`src/rtl/rr_resource_arbiter.sv`:
```
// Round-robin arbiter for one shared resource.
// Grants are one-hot and registered, each grant has a hold limit, and a forced
// one-cycle gap separates consecutive grants so shared nets can settle before
// the next owner drives them.
module rr_resource_arbiter #(
    parameter  int N        = 4,
    parameter  int MAX_HOLD = 15,
    localparam int IW       = (N > 1) ? $clog2(N) : 1,
    localparam int HW       = $clog2(MAX_HOLD + 1)
) (
    input  logic          C,
    input  logic          R,
    input  logic [N-1:0]  req,
    output logic [N-1:0]  gnt,
    output logic [IW-1:0] gnt_id,
    output logic          busy,
    output logic          timeout
);

    typedef enum logic [1:0] {
        ST_IDLE  = 2'd0,
        ST_GRANT = 2'd1,
        ST_GAP   = 2'd2
    } state_t;

    state_t          state_r;
    state_t          state_s;
    logic [N-1:0]    gnt_r;
    logic [N-1:0]    gnt_s;
    logic [IW-1:0]   gnt_id_r;
    logic [IW-1:0]   gnt_id_s;
    logic [IW-1:0]   ptr_r;
    logic [IW-1:0]   ptr_s;
    logic [HW-1:0]   hold_cnt_r;
    logic [HW-1:0]   hold_cnt_s;
    logic            busy_r;
    logic            timeout_r;
    logic            timeout_s;
    logic            found_s;
    logic [IW-1:0]   sel_s;

    // Index 'base + off' reduced modulo N (off is always < N).
    function automatic logic [IW-1:0] rot_idx(input logic [IW-1:0] base, input int off);
        int t;
        t = int'(base) + off;
        if (t >= N) begin
            t = t - N;
        end else begin
            t = t;
        end
        return IW'(t);
    endfunction

    // One-hot vector with only bit 'idx' set.
    function automatic logic [N-1:0] onehot(input logic [IW-1:0] idx);
        logic [N-1:0] v;
        v = {N{1'b0}};
        v[idx] = 1'b1;
        return v;
    endfunction

    // Pick the first active requester at or after the priority pointer.
    always_comb begin
        found_s = 1'b0;
        sel_s   = {IW{1'b0}};
        for (int i = 0; i < N; i++) begin
            if (!found_s && req[rot_idx(ptr_r, i)]) begin
                found_s = 1'b1;
                sel_s   = rot_idx(ptr_r, i);
            end else begin
                found_s = found_s;
            end
        end
    end

    // Next-state and next-output logic for the grant/gap/hold-limit sequencer.
    always_comb begin
        state_s    = state_r;
        gnt_s      = gnt_r;
        gnt_id_s   = gnt_id_r;
        ptr_s      = ptr_r;
        hold_cnt_s = hold_cnt_r;
        timeout_s  = 1'b0;
        case (state_r)
            ST_IDLE, ST_GAP: begin
                if (found_s) begin
                    gnt_s      = onehot(sel_s);
                    gnt_id_s   = sel_s;
                    hold_cnt_s = HW'(1);
                    state_s    = ST_GRANT;
                end else begin
                    gnt_s   = {N{1'b0}};
                    state_s = ST_IDLE;
                end
            end
            ST_GRANT: begin
                // A dropped request wins over the hold limit: that is a normal release.
                if (!req[gnt_id_r]) begin
                    gnt_s   = {N{1'b0}};
                    ptr_s   = rot_idx(gnt_id_r, 1);
                    state_s = ST_GAP;
                end else if (hold_cnt_r == HW'(MAX_HOLD)) begin
                    gnt_s     = {N{1'b0}};
                    ptr_s     = rot_idx(gnt_id_r, 1);
                    state_s   = ST_GAP;
                    timeout_s = 1'b1;
                end else begin
                    hold_cnt_s = hold_cnt_r + HW'(1);
                end
            end
            default: begin
                gnt_s   = {N{1'b0}};
                state_s = ST_IDLE;
            end
        endcase
    end

    // State and output registers; reset drops any grant immediately.
    always_ff @(posedge C or negedge R) begin
        if (!R) begin
            state_r    <= ST_IDLE;
            gnt_r      <= {N{1'b0}};
            gnt_id_r   <= {IW{1'b0}};
            ptr_r      <= {IW{1'b0}};
            hold_cnt_r <= {HW{1'b0}};
            busy_r     <= 1'b0;
            timeout_r  <= 1'b0;
        end else begin
            state_r    <= state_s;
            gnt_r      <= gnt_s;
            gnt_id_r   <= gnt_id_s;
            ptr_r      <= ptr_s;
            hold_cnt_r <= hold_cnt_s;
            busy_r     <= |gnt_s;
            timeout_r  <= timeout_s;
        end
    end

    assign gnt     = gnt_r;
    assign gnt_id  = gnt_id_r;
    assign busy    = busy_r;
    assign timeout = timeout_r;

endmodule

```
`config.mk`:
```
export PLATFORM = asap7
export DESIGN_NAME = rr_resource_arbiter
export DESIGN_NICKNAME = d
export VERILOG_FILES = /design/src/rtl/rr_resource_arbiter.sv
export SDC_FILE = /design/constraint.sdc
export NUM_CORES = 1
export LEC_CHECK = 0
export BUFFER_PORTS_ARGS = -buffer_cell BUFx2_ASAP7_75t_R
export CAP_MARGIN = 20
export CELL_PAD_IN_SITES_DETAIL_PLACEMENT = 2
export CELL_PAD_IN_SITES_GLOBAL_PLACEMENT = 2
export CORE_ASPECT_RATIO = 1.2
export CORE_MARGIN = 1.2
export CORE_UTILIZATION = 37
export CORNER = TC
export DETAILED_ROUTE_END_ITERATION = 10
export MAX_ROUTING_LAYER = M5
export PLACE_DENSITY = 0.77
export SYNTH_ARGS = -nofsm -noshare
export SYNTH_HDL_FRONTEND = slang
export SYNTH_SLANG_ARGS = --single-unit
```
`constraint.sdc`:
```
# times in ps, capacitances in fF
create_clock -name C -period 320 [get_ports C]
set_clock_uncertainty 10 [all_clocks]
set_input_delay 32 -clock C [delete_from_list [all_inputs] [get_ports C]]
set_output_delay 32 -clock C [all_outputs]
set_load 1 [all_outputs]
```
* Word-level counts from Yosys, hierarchy flattened
Index checks and enable logic that the tools add are counted.
Widths: inputs -> output; s select.
** Storage, ports and cells
- Register bits :: 16
- Bits in latches :: 0
- Bits in writable memories :: 0
- Memory bits (read-only) :: 0
- Input bits :: 6
- Word-level logic and storage cells :: 93
- Memories kept :: 0
** Cells by class
- Add/subtract/negate cells :: 10
- Multipliers :: 0
- Div/mod/pow operators :: 0
- Magnitude comparators :: 12
- Equality and inequality tests :: 8
- Shift-type cells :: 0
- Mux-type cells :: 42
- Bitwise gates (word level) :: 0
- Reductions and logical operators :: 14
** Operator list (count)
- $mux 2 :: 13
- $mux 4 :: 6
- $lt 2x3->1 const B :: 6
- $pmux 4 s2 :: 2
- $mux 1 :: 14
- $ge 3x3->1 const B :: 4
- $bmux 1 s2 :: 5
- $sub 2x1->2 const B :: 5
- $add 2x1->3 const B :: 2
- $add 2x2->3 const B :: 2
- $ne 2x2->1 const B :: 3
- $add 4x1->4 const B :: 1
- $eq 4x4->1 const B :: 1
- $logic_and 1x1->1 :: 4
- $pmux 2 s2 :: 1
- $reduce_and 2->1 :: 2
- $reduce_and 4->1 :: 1
- $reduce_or 4->1 :: 1
- $ge 2x3->1 const B :: 1
- $logic_not 1->1 :: 3
- $ne 3x3->1 const B :: 1
- $demux 1 s2 :: 1
- $eq 2x1->1 const B :: 1
- $eq 2x2->1 const B :: 1
- 5 further kinds :: 5

* Logic depth before layout (Yosys ltp)
Gate-level depths: netlist of the first run.
- Depth in word-level cells :: 21
- Gate-level depth with buffers :: 6
- Mapped depth without buffers :: 5

* Least setup slack after synthesis of the first run
Ideal clock, no wire load.
- Path kind :: register to register
- Start :: register gnt_id_r[1] (netlist: gnt_id[1])
- End :: register hold_cnt_r[3]
- Library setup time :: 28.6 ps
- Data arrival time :: 222.5 ps
- Data required time :: 281.4 ps
- Setup slack :: 58.8 ps
- Cell stages (with the launch flop) :: 7
- Period minus slack after synthesis :: 261.2 ps
- Path through :: DFFASRHQNx1 NAND2x1 OA211x2 OR4x1 BUFx6f OR2x2 OAI21x1
** On the way
- Cells in the longest elaborated chain, start to end :: 4
** Ends and longest elaborated chain
- start, declared :: line 30 : logic [IW-1:0] gnt_id_r;
- start signal, assigned :: line 123 : gnt_id_r <= {IW{1'b0}};
- start signal, assigned :: line 131 : gnt_id_r <= gnt_id_s;
- $bmux 1 s2 :: line 98 : if (!req[gnt_id_r]) begin
- $mux 1 (not written as such) :: line 98
- $ne 2x2->1 (no line)
- $reduce_and 4->1 (no line)
- end signal, assigned :: line 125 : hold_cnt_r <= {HW{1'b0}};
- end signal, assigned :: line 133 : hold_cnt_r <= hold_cnt_s;
- end, declared :: line 34 : logic [HW-1:0] hold_cnt_r;
No other way between the ends. The select of a mux whose other input is x is not followed.
A chain may end at the register's enable or synchronous reset.

* Worst setup path in the final report of the first run
- Start :: register gnt_id_r[1] (netlist: gnt_id[1])
- End :: register gnt_r[2] (netlist: gnt[2])
** On the way
- Cells in the longest elaborated chain, start to end :: 4
** Ends and longest elaborated chain
- $bmux 1 s2 :: line 98
- $mux 1 (not written as such) :: line 98
- $mux 4 :: line 98
- $pmux 4 s2 :: line 84 : case (state_r)
- named net gnt_s[2] :: line 29 : logic [N-1:0] gnt_s;
- end signal, assigned :: line 122 : gnt_r <= {N{1'b0}};
- end signal, assigned :: line 130 : gnt_r <= gnt_s;
- end, declared :: line 28 : logic [N-1:0] gnt_r;
The timed path passes the listed nets, and every way through them passes these cells. The select of a mux whose other input is x is not followed.

==> results of run 1 <==
-- cells in the mapped netlist (all sizes together) --
| cell | n | area (µm²) |
|---|---|---|
| AND2 | 4 | 0.350 |
| XNOR2 | 1 | 0.160 |
| OA211 | 4 | 0.467 |
| AND3 | 2 | 0.190 |
| DFFASRHQN | 16 | 6.07 |
| OA21 | 5 | 0.510 |
| BUF | 1 | 0.146 |
| OR4 | 2 | 0.204 |
| NAND2 | 9 | 0.904 |
| OA31 | 1 | 0.219 |
| AND4 | 1 | 0.102 |
| OAI22 | 2 | 0.292 |
| OAI21 | 4 | 0.467 |
| OR2 | 4 | 0.350 |
| NOR2 | 3 | 0.262 |
| TIEHI | 1 | 0.0437 |
| OR3 | 5 | 0.452 |
| AO21 | 6 | 0.525 |
| INV | 18 | 0.816 |
| OA22 | 1 | 0.146 |
-- cell families after synthesis --
family	after synthesis	synth area share (%)
AOI/OAI and AO/OA	23	20.7
xor gates and xnor gates	1	1.27
buffers and inverters	19	7.59
DFF	16	47.9
other	1	0.345
and+or+nand+nor	30	22.2
-- per-stage QoR --
step / cells / cell area, µm² / power, mW / setup WS [ps] / utilization (%)
2_1_floorplan: 105 / 13.3 / 0.237 / 58.8 / -
3_3_place_gp: 164 / 15.6 / 0.263 / 52.1 / 47.3
3_5_place_dp: 164 / 15.6 / 0.266 / 40.2 / 47.3
4_1_cts: 170 / 16.1 / 0.306 / 39.1 / 49.0
5_1_grt: 170 / 16.1 / 0.318 / 32.1 / 49.0
6_report: 170 / 16.1 / 0.302 / 39.6 / 49.0
-- per-layer routing --
metal	up-vias	global-route usage (%)
M4	12	1.53
M6	0	-
M5	0	2.03
M2	499	9.84
M3	29	11.5
M7	-	-
M1	345	-
-- where the power goes --
group          internal, mW  switching [mW]
sequential           0.0857          0.0264
combinational        0.0779          0.0734
clock                0.0201          0.0187
-- layout make-up --
type / instances / area (µm²)
fill: 233 / 16.8
tie: 16 / 0.700
timing repair buffer: 16 / 1.18
sequential: 16 / 6.07
inverter: 18 / 0.816
multi-input combinational: 54 / 5.60
tap: 46 / 1.34
clock buffer: 4 / 0.394
-- tightest hold or removal path, delay by kind of cell --
family	cells	cell delay (ps)
buffers and inverters	3	69
-- sequential cells by signal, indices dropped and copies added, names as in the netlist --
register,flops
state_r,2
ptr_r,2
busy,1
gnt_id,2
hold_cnt_r,4
timeout,1
gnt,4
-- what timing repair did --
| item | 4_1_cts | 5_1_grt |
|---|---|---|
| hold endpoints to repair | 16 | 0 |
| gates resized for setup | 0 | 0 |
| hold buffers | 2 | 0 |
-- worst paths after layout --
| path | endpoint | slack (ps) |
|---|---|---|
| worst max-delay path | gnt[2] | 40 |
| worst min-delay path | busy | 10 |
| worst max register to register | gnt[2] | 40 |
| worst min register to register | hold_cnt_r[3] | 51 |
| max in group asynchronous | gnt_id[0] | 269 |
| min in group C | gnt[0] | 32 |
==> impl_metrics.env, run 1 <==
export IMPL_final_antenna_net_count=0
export IMPL_p_leak_nw=9.83
export IMPL_clock_fmax_mhz=3570
export IMPL_cts_buffers_inserted=3
export IMPL_grt_overflow=0
export IMPL_ys_seq_area_share_pct=47.9
export IMPL_cap_violations=0
export IMPL_min_path_type="primary input to async pin"
export IMPL_layout_common_cells="18 x BUFx2, 17 x INVx1, 16 x DFFASRHQNx1, 16 x TIEHIx1, 7 x NAND2x1"
export IMPL_path_class="register to register"
export IMPL_cp_cell_sequence="NAND2x1, OA211x2, OR4x1, BUFx3, NOR2x1, AO21x1"
export IMPL_setup_worst_path_start="gnt_id[1]"
export IMPL_initial_core_util_pct=38.6
export IMPL_drive_above_1_share_pct=36.3
export IMPL_netlist_area_um2=12.7
export IMPL_period_share_pct=87.6
export IMPL_path_depth=6
export IMPL_drt_iter0_drc=24
export IMPL_fin_tns_setup_ps=0
export IMPL_nNetsFinal=131
export IMPL_crit_family="flip-flops"
export IMPL_post_drt_wl_per_cell_um=1.49
export IMPL_htree_num_levels=1
export IMPL_cts_buffer_depth=2
export IMPL_cp_max_fo=6
export IMPL_powerDensity_nw_per_um2=18800
export IMPL_cts_tree="built"
export IMPL_rsz0062_at_grt="false"
export IMPL_cp_buffers_inverters=1
export IMPL_syn_area_per_cell_um2=0.141
export IMPL_hold_viol=0
export IMPL_n_antenna_cell=0
export IMPL_final_common_cell="BUFx2"
export IMPL_yosysWarnings=1
export IMPL_num_rows=23
export IMPL_die_area_um2=68.2
export IMPL_wl_m2_um=89
export IMPL_dp_hpwl_um=208
export IMPL_cts_setup_buffers=0
export IMPL_cts_root_buf="BUFx2"
export IMPL_die_y_um=8.81
export IMPL_layout_min_cycle_time_ps=280
export IMPL_io_buffers=13
export IMPL_first_pass_iters=2
export IMPL_grt_pass1_vias=972
export IMPL_clock_sinks=16
export IMPL_gpl_final_weighted_congestion=0.473
export IMPL_worstPathRequired_ps=341
export IMPL_arrival_ps=301
export IMPL_synthCells=90
export IMPL_tightestPinTransition_ps=69.1
export IMPL_hold_ws_ps=10.3
export IMPL_pin_count=14
export IMPL_area_growth_pct=27.0
export IMPL_grt_start_max_net_pins=17
export IMPL_relSlewSlack_pct=78.4
export IMPL_grt_pass1_wl_um=444
export IMPL_cpMaxStageDelayCell="DFFASRHQNx1"
export IMPL_clk_latency_ps=44
export IMPL_finalSetupViolCount=0
export IMPL_outcome="finished clean"
export IMPL_core_area_um2=32.9
export IMPL_drc=0
export IMPL_cp_end_kind="register"
export IMPL_viasPerCell=5.21
export IMPL_r2r_cells=6
export IMPL_via_count=885
export IMPL_vdd_ir_drop_worst_mv=8.19
export IMPL_routed_wl_m4_um=13
export IMPL_die_width_um=7.74
export IMPL_critPathLaunchType="register"
export IMPL_yosysUniqueCellTypes=24
export IMPL_drt_wl_total_um=253
export IMPL_finalMaxSlewViolations=0
export IMPL_grt_usage_pct=6.71
export IMPL_highest_layer="M5"
export IMPL_synth_seq_cells=16
export IMPL_cts_clk_slew_worst_paths_ps=29
export IMPL_cp_slowest_stage_delay_ps=83
export IMPL_rr_startpoint="gnt_id[1]"
export IMPL_wl_m3_um=138
Power figures use the tool's default switching activity.
==> inputs of run 2 (changes only) <==
Settings changed: ABC_AREA from default to 1, CAP_MARGIN 20 to default, CORE_UTILIZATION 37 to 38, PLACE_DENSITY 0.77 to 0.79.
==> impl_metrics.env, run 2 <==
export IMPL_rsz0062_at_grt="true"
export IMPL_r2r_setup_slack_ps=-3
export IMPL_syn_area_per_cell_um2=0.126
export IMPL_area_growth_pct=33.5
export IMPL_die_area_um2=80.8
export IMPL_clock_fmax_mhz=3100
export IMPL_yosys_area_share_simple_pct=28.2
export IMPL_netlist_area_um2=16.5
export IMPL_outcome="complete, but fails checks"
export IMPL_synth_comb_area_leader="simple AND/OR/NAND/NOR gates"
export IMPL_rr_startpoint="ptr_r[0]"
export IMPL_ys_top_cells_by_area="DFFASRHQNx1 37%, NAND2x1 11%, OAI21x1 7.8%, AO21x1 6.9%, INVx1 6.9%"
export IMPL_post_drt_wl_per_cell_um=1.56
export IMPL_cpMaxStageDelayCell="DFFASRHQNx1"
export IMPL_dp_cells=217
export IMPL_io_buffers=13
export IMPL_layout_min_cycle_time_ps=323
export IMPL_tightestPinTransition_ps=72.1
export IMPL_htree_num_levels=1
export IMPL_pwr_share_clk_pct=7.1
export IMPL_drc=0
export IMPL_cts_buffer_depth=2
export IMPL_relSlewSlack_pct=77.5
export IMPL_final_common_cell="INVx1"
export IMPL_p_leak_nw=14.5
export IMPL_worstPathRequired_ps=337
export IMPL_clk_latency_ps=44
export IMPL_cts_tree="built"
export IMPL_viasPerCell=5.02
export IMPL_synthFlopType="DFFASRHQNx1"
export IMPL_synth_top_area_cell="DFFASRHQNx1"
export IMPL_pin_count=14
export IMPL_cap_violations=0
export IMPL_first_pass_iters=4
export IMPL_yosysWarnings=1
export IMPL_synth_xor_area_share_pct=2.04
export IMPL_yosysUniqueCellTypes=22
export IMPL_layout_setup_ws_ps=-2.65
export IMPL_grt_overflow=0
export IMPL_arrival_ps=339
export IMPL_cp_buffers_inverters=2
export IMPL_path_class="register to register"
export IMPL_cp_cell_sequence="BUFx6f, XOR2x1, INVx3, NAND2x2, NAND2x2, NAND2x2, OAI21x1, OAI21x1, OAI21x1, NOR2x2, NAND2x2"
export IMPL_drt_wl_total_um=368
export IMPL_comb_power_share_pct=74.2
export IMPL_grt_pass1_wl_um=594
export IMPL_fin_tns_setup_ps=-2.65
export IMPL_crit_family="flip-flops"
export IMPL_nNetsFinal=191
export IMPL_grt_pass1_vias=1300
export IMPL_cts_root_buf="BUFx2"
export IMPL_synth_compound_area_share_pct=22.7
export IMPL_violations="negative setup slack"
export IMPL_synthArstFlopShare_pct=100
export IMPL_r2r_cells=11
export IMPL_cts_buffers_inserted=3
export IMPL_min_path_type="primary input to async pin"
export IMPL_p_seq_share_pct=18.8
export IMPL_final_util_pct=52.7
export IMPL_grt_usage_pct=7.79
export IMPL_crit_top_cell="NAND2x2"
export IMPL_fin_cells=236
export IMPL_finalMaxSlewViolations=0
export IMPL_drt_iter0_drc=5
export IMPL_initial_core_util_pct=39.5
export IMPL_area_sequential_um2=6.07
export IMPL_cts_clk_slew_worst_paths_ps=29
export IMPL_cp_max_fo=5
export IMPL_multi_input_area_um2=8.95
export IMPL_die_width_um=8.41
export IMPL_fillers=301
export IMPL_synthCells=131
export IMPL_switching_share_pct=47.5
export IMPL_p_int_mw=0.292
export IMPL_n_antenna_cell=0
export IMPL_layout_common_cells="26 x INVx1, 18 x BUFx2, 18 x BUFx3"
export IMPL_core_area_um2=41.7
export IMPL_finalSetupViolCount=1
export IMPL_num_rows=26
export IMPL_powerDensity_nw_per_um2=25300
export IMPL_final_antenna_net_count=0
export IMPL_grt_start_max_net_pins=17
export IMPL_critPathLaunchType="register"
export IMPL_clock_sinks=16
export IMPL_vdd_ir_drop_worst_mv=3.36
export IMPL_period_share_pct=101
export IMPL_p_sw_mw=0.264
export IMPL_die_y_um=9.61
export IMPL_synth_top_area_share_pct=36.8
export IMPL_synth_fa_ha_area_share_pct=0
export IMPL_cp_slowest_stage_delay_ps=77
export IMPL_pre_cts_slack_ps=-6.59
export IMPL_hold_viol=0
export IMPL_via_count=1184
export IMPL_cp_end_kind="register"
export IMPL_netlist_top_cells_count="26 x INVx1, 20 x NAND2x1, 16 x DFFASRHQNx1"
export IMPL_drive_above_1_share_pct=33.7
export IMPL_rr_endpoint="busy"
export IMPL_synth_most_common_cell="INVx1"
export IMPL_synth_seq_cells=16
export IMPL_gpl_final_weighted_congestion=0.495
export IMPL_ys_seq_area_share_pct=36.8
export IMPL_dp_hpwl_um=300
## run 2: cell count changes after synthesis, sizes merged, moves of 2 or more
cell | previous run | this run
AOI21 | 0 | 6
XOR2 | 0 | 2
AO21 | 6 | 13
NOR3 | 0 | 2
NAND2 | 9 | 26
NOR2 | 3 | 13
OR3 | 5 | 0
OA21 | 5 | 3
OR4 | 2 | 0
OR2 | 4 | 0
INV | 18 | 30
OAI22 | 2 | 0
OAI21 | 4 | 11
OA211 | 4 | 0
## run 2: worst max path at each step
stage,depth (start not counted),from,endpoint,slack [ps]
finish,11,ptr_r[0],busy,-3
global placement,11,ptr_r[0],busy,-0.7
CTS,11,ptr_r[0],busy,-3
global route,11,ptr_r[0],busy,-15
floorplan,11,ptr_r[0],busy,5
detailed placement,11,ptr_r[0],busy,-7
## run 2: logic make-up (layout without fill, tap and decap cells)
group,after synthesis,in the layout
buf+inv,31,69
simple gates,46,46
compound gates,35,35
other cells,1,16
flops,16,16
xor+xnor,2,2
## run 2: layout make-up
class	count	share of cell area (%)
tie	16	3.18
tap	52	6.90
sequential	16	27.6
timing repair buffer	35	13.5
clock buffer	4	1.79
multi-input combinational	83	40.7
inverter	30	6.37
## run 2: power by group through the flow
stage | registers, mW | logic, mW | clock network (mW)
finish | 0.104 | 0.412 | 0.0392
detailed placement | 0.106 | 0.348 | 0
global route | 0.106 | 0.436 | 0.0413
CTS | 0.105 | 0.382 | 0.0394
global placement | 0.105 | 0.342 | 0
floorplan | 0.105 | 0.289 | 0
## run 2: routing by layer
metal  track usage, %  up-vias  wire, µm
M7                  -        -         0
M6                  -        0         0
M5               1.84        0        11
M4              0.891       12        10
M3               15.0       28       217
M2               10.7      654       128
M1                  -      490         -
## run 2: repair_timing
item | in CTS | in global routing
endpoints found under the hold margin | 16 | 0
setup buffers | 7 | 5
gates resized for setup | 3 | 3
hold buffers | 2 | 0
gates cloned | 1 | 0
endpoints found under the setup margin | 3 | 7
pin swaps | 8 | 13
## run 2: worst reg2reg max path: cells and delay by family, from the launching register on
kind	cells	stage delay, ps
flip-flops	1	77
AND/OR/NAND/NOR	5	76
AO/OA/AOI/OAI	3	59
buffers and inverters	2	50
XOR/XNOR	1	33
## run 2: through the flow
| step | power [mW] | hold slack [ps] | instance area (µm²) |
|---|---|---|---|
| 2_1_floorplan | 0.395 | 0.837 | 17.1 |
| 3_3_place_gp | 0.447 | 32.8 | 20.0 |
| 3_5_place_dp | 0.455 | 32.7 | 20.0 |
| 4_1_cts | 0.526 | 10.2 | 21.4 |
| 5_1_grt | 0.583 | 8.68 | 22.0 |
| 6_report | 0.555 | 8.86 | 22.0 |
==> inputs of run 3 (changes only) <==
Settings changed: GPL_ROUTABILITY_DRIVEN from default to 0, TNS_END_PERCENT from default to 1.
==> impl_metrics.env, run 3 (synthesized netlist as in run 2, its figures left out) <==
export IMPL_outcome="complete, but fails checks"
export IMPL_violations="negative setup slack"
export IMPL_grt_pass1_vias=1300
export IMPL_wl_m3_um=208
export IMPL_min_path_type="primary input to async pin"
export IMPL_tightestPinTransition_ps=72.2
export IMPL_cp_end_kind="register"
export IMPL_cts_buffer_depth=2
export IMPL_final_antenna_net_count=0
export IMPL_p_leak_nw=14.4
export IMPL_post_dp_cell_area_um2=20.0
export IMPL_layout_min_cycle_time_ps=323
export IMPL_layout_common_cells="26 x INVx1, 18 x BUFx2, 17 x NAND2x1, 17 x BUFx3"
export IMPL_pre_cts_slack_ps=-6.59
export IMPL_final_common_cell="INVx1"
export IMPL_p_seq_share_pct=19.1
export IMPL_grt_start_max_net_pins=17
export IMPL_die_width_um=8.41
export IMPL_hold_ws_ps=8.84
export IMPL_n_antenna_cell=0
export IMPL_nNetsFinal=190
export IMPL_first_pass_iters=4
export IMPL_wl_m2_um=124
export IMPL_cts_tree="built"
export IMPL_cts_clk_slew_worst_paths_ps=29
export IMPL_p_int_mw=0.287
export IMPL_viasPerCell=4.97
export IMPL_critPathLaunchType="register"
export IMPL_vdd_ir_drop_worst_mv=3.37
export IMPL_grt_pass1_wl_um=594
export IMPL_rsz0062_at_grt="true"
export IMPL_drc=0
export IMPL_clk_latency_ps=44
export IMPL_switching_share_pct=47.6
export IMPL_grt_overflow=0
export IMPL_rr_startpoint="ptr_r[0]"
export IMPL_drt_wl_total_um=359
export IMPL_dp_hpwl_um=300
export IMPL_cp_max_fo=5
export IMPL_setup_worst_path_start="ptr_r[0]"
export IMPL_fillers=300
export IMPL_post_drt_wl_per_cell_um=1.53
export IMPL_routed_wl_m4_um=10
export IMPL_layout_setup_ws_ps=-2.85
export IMPL_pin_count=14
export IMPL_io_buffers=13
export IMPL_powerDensity_nw_per_um2=25000
export IMPL_worstPathRequired_ps=337
export IMPL_hold_viol=0
export IMPL_final_util_pct=52.4
export IMPL_p_sw_mw=0.260
export IMPL_finalSetupViolCount=1
export IMPL_finalMaxSlewViolations=0
export IMPL_via_count=1168
export IMPL_drive_above_1_share_pct=32.8
export IMPL_cap_violations=0
export IMPL_arrival_ps=339
export IMPL_clock_fmax_mhz=3100
export IMPL_design_area_um2=21.8
export IMPL_grt_usage_pct=7.79
export IMPL_path_class="register to register"
export IMPL_cts_buffers_inserted=3
export IMPL_die_y_um=9.61
export IMPL_die_area_um2=80.8
export IMPL_num_rows=26
export IMPL_drt_iter0_drc=2
export IMPL_period_share_pct=101
export IMPL_area_growth_pct=32.6
export IMPL_clock_sinks=16
export IMPL_pwr_share_clk_pct=7.2
export IMPL_comb_power_share_pct=73.8
export IMPL_initial_core_util_pct=39.5
export IMPL_core_area_um2=41.7
export IMPL_htree_num_levels=1
export IMPL_cts_root_buf="BUFx2"
export IMPL_relSlewSlack_pct=77.4
## run 3: area by class of cell
class / instances / area (µm²) / share of cell area (%)
sequential: 16 / 6.07 / 27.8
tie: 16 / 0.700 / 3.20
tap: 52 / 1.52 / 6.94
inverter: 30 / 1.40 / 6.41
multi-input combinational: 83 / 8.89 / 40.7
timing repair buffer: 34 / 2.87 / 13.2
clock buffer: 4 / 0.394 / 1.80
## run 3: power by group through the flow
stage	Clock, mW	Sequential, mW	Combinational (mW)
detailed placement	0	0.106	0.348
finish	0.0393	0.104	0.403
CTS	0.0394	0.105	0.382
global route	0.0413	0.106	0.427
floorplan	0	0.105	0.289
global placement	0	0.105	0.342
## run 3: routing by layer
metal	vias to the layer above	global-route usage (%)	share of wire, %
M7	-	-	0
M4	14	0.891	2.8
M6	0	-	0
M5	0	1.84	4.5
M2	640	10.7	35
M3	26	15.0	58
M1	488	-	-
## run 3: per-stage QoR
stage | power (mW) | cells | setup TNS [ps]
floorplan | 0.395 | 146 | 0
global placement | 0.447 | 217 | -0.746
detailed placement | 0.455 | 217 | -6.59
CTS | 0.526 | 231 | -7.79
global route | 0.574 | 235 | -41.8
finish | 0.547 | 235 | -2.85
## run 3: what timing repair did
item / 4_1_cts / 5_1_grt
hold buffers: 2 / 0
setup buffers: 7 / 4
pin swaps: 8 / 10
cloned: 1 / 0
resized for setup: 3 / 2
hold endpoints to repair: 16 / 0
endpoints found under the setup margin: 3 / 7
## run 3: worst max-delay path, cell delays in order, from the launching register on
cell and delay, ps:
DFFASRHQNx1 75, BUFx6f 28, XOR2x1 34, INVx3 18
NAND2x2 22, NAND2x2 16, BUFx3 21, AOI21x1 13
AOI21x1 15, OAI21x1 24, NOR2x2 18, NAND2x2 11
## run 3: path summary, 6_finish.rpt
path | end | slack [ps] | depth (start not counted)
hold reg to reg | timeout | 62 | 2
hold / removal | hold_cnt_r[1] | 9 | 3
max in group asynchronous | state_r[0] | 267 | 3
min in group C | timeout | 30 | 5
setup reg to reg | busy | -3 | 11
setup / recovery | busy | -3 | 11
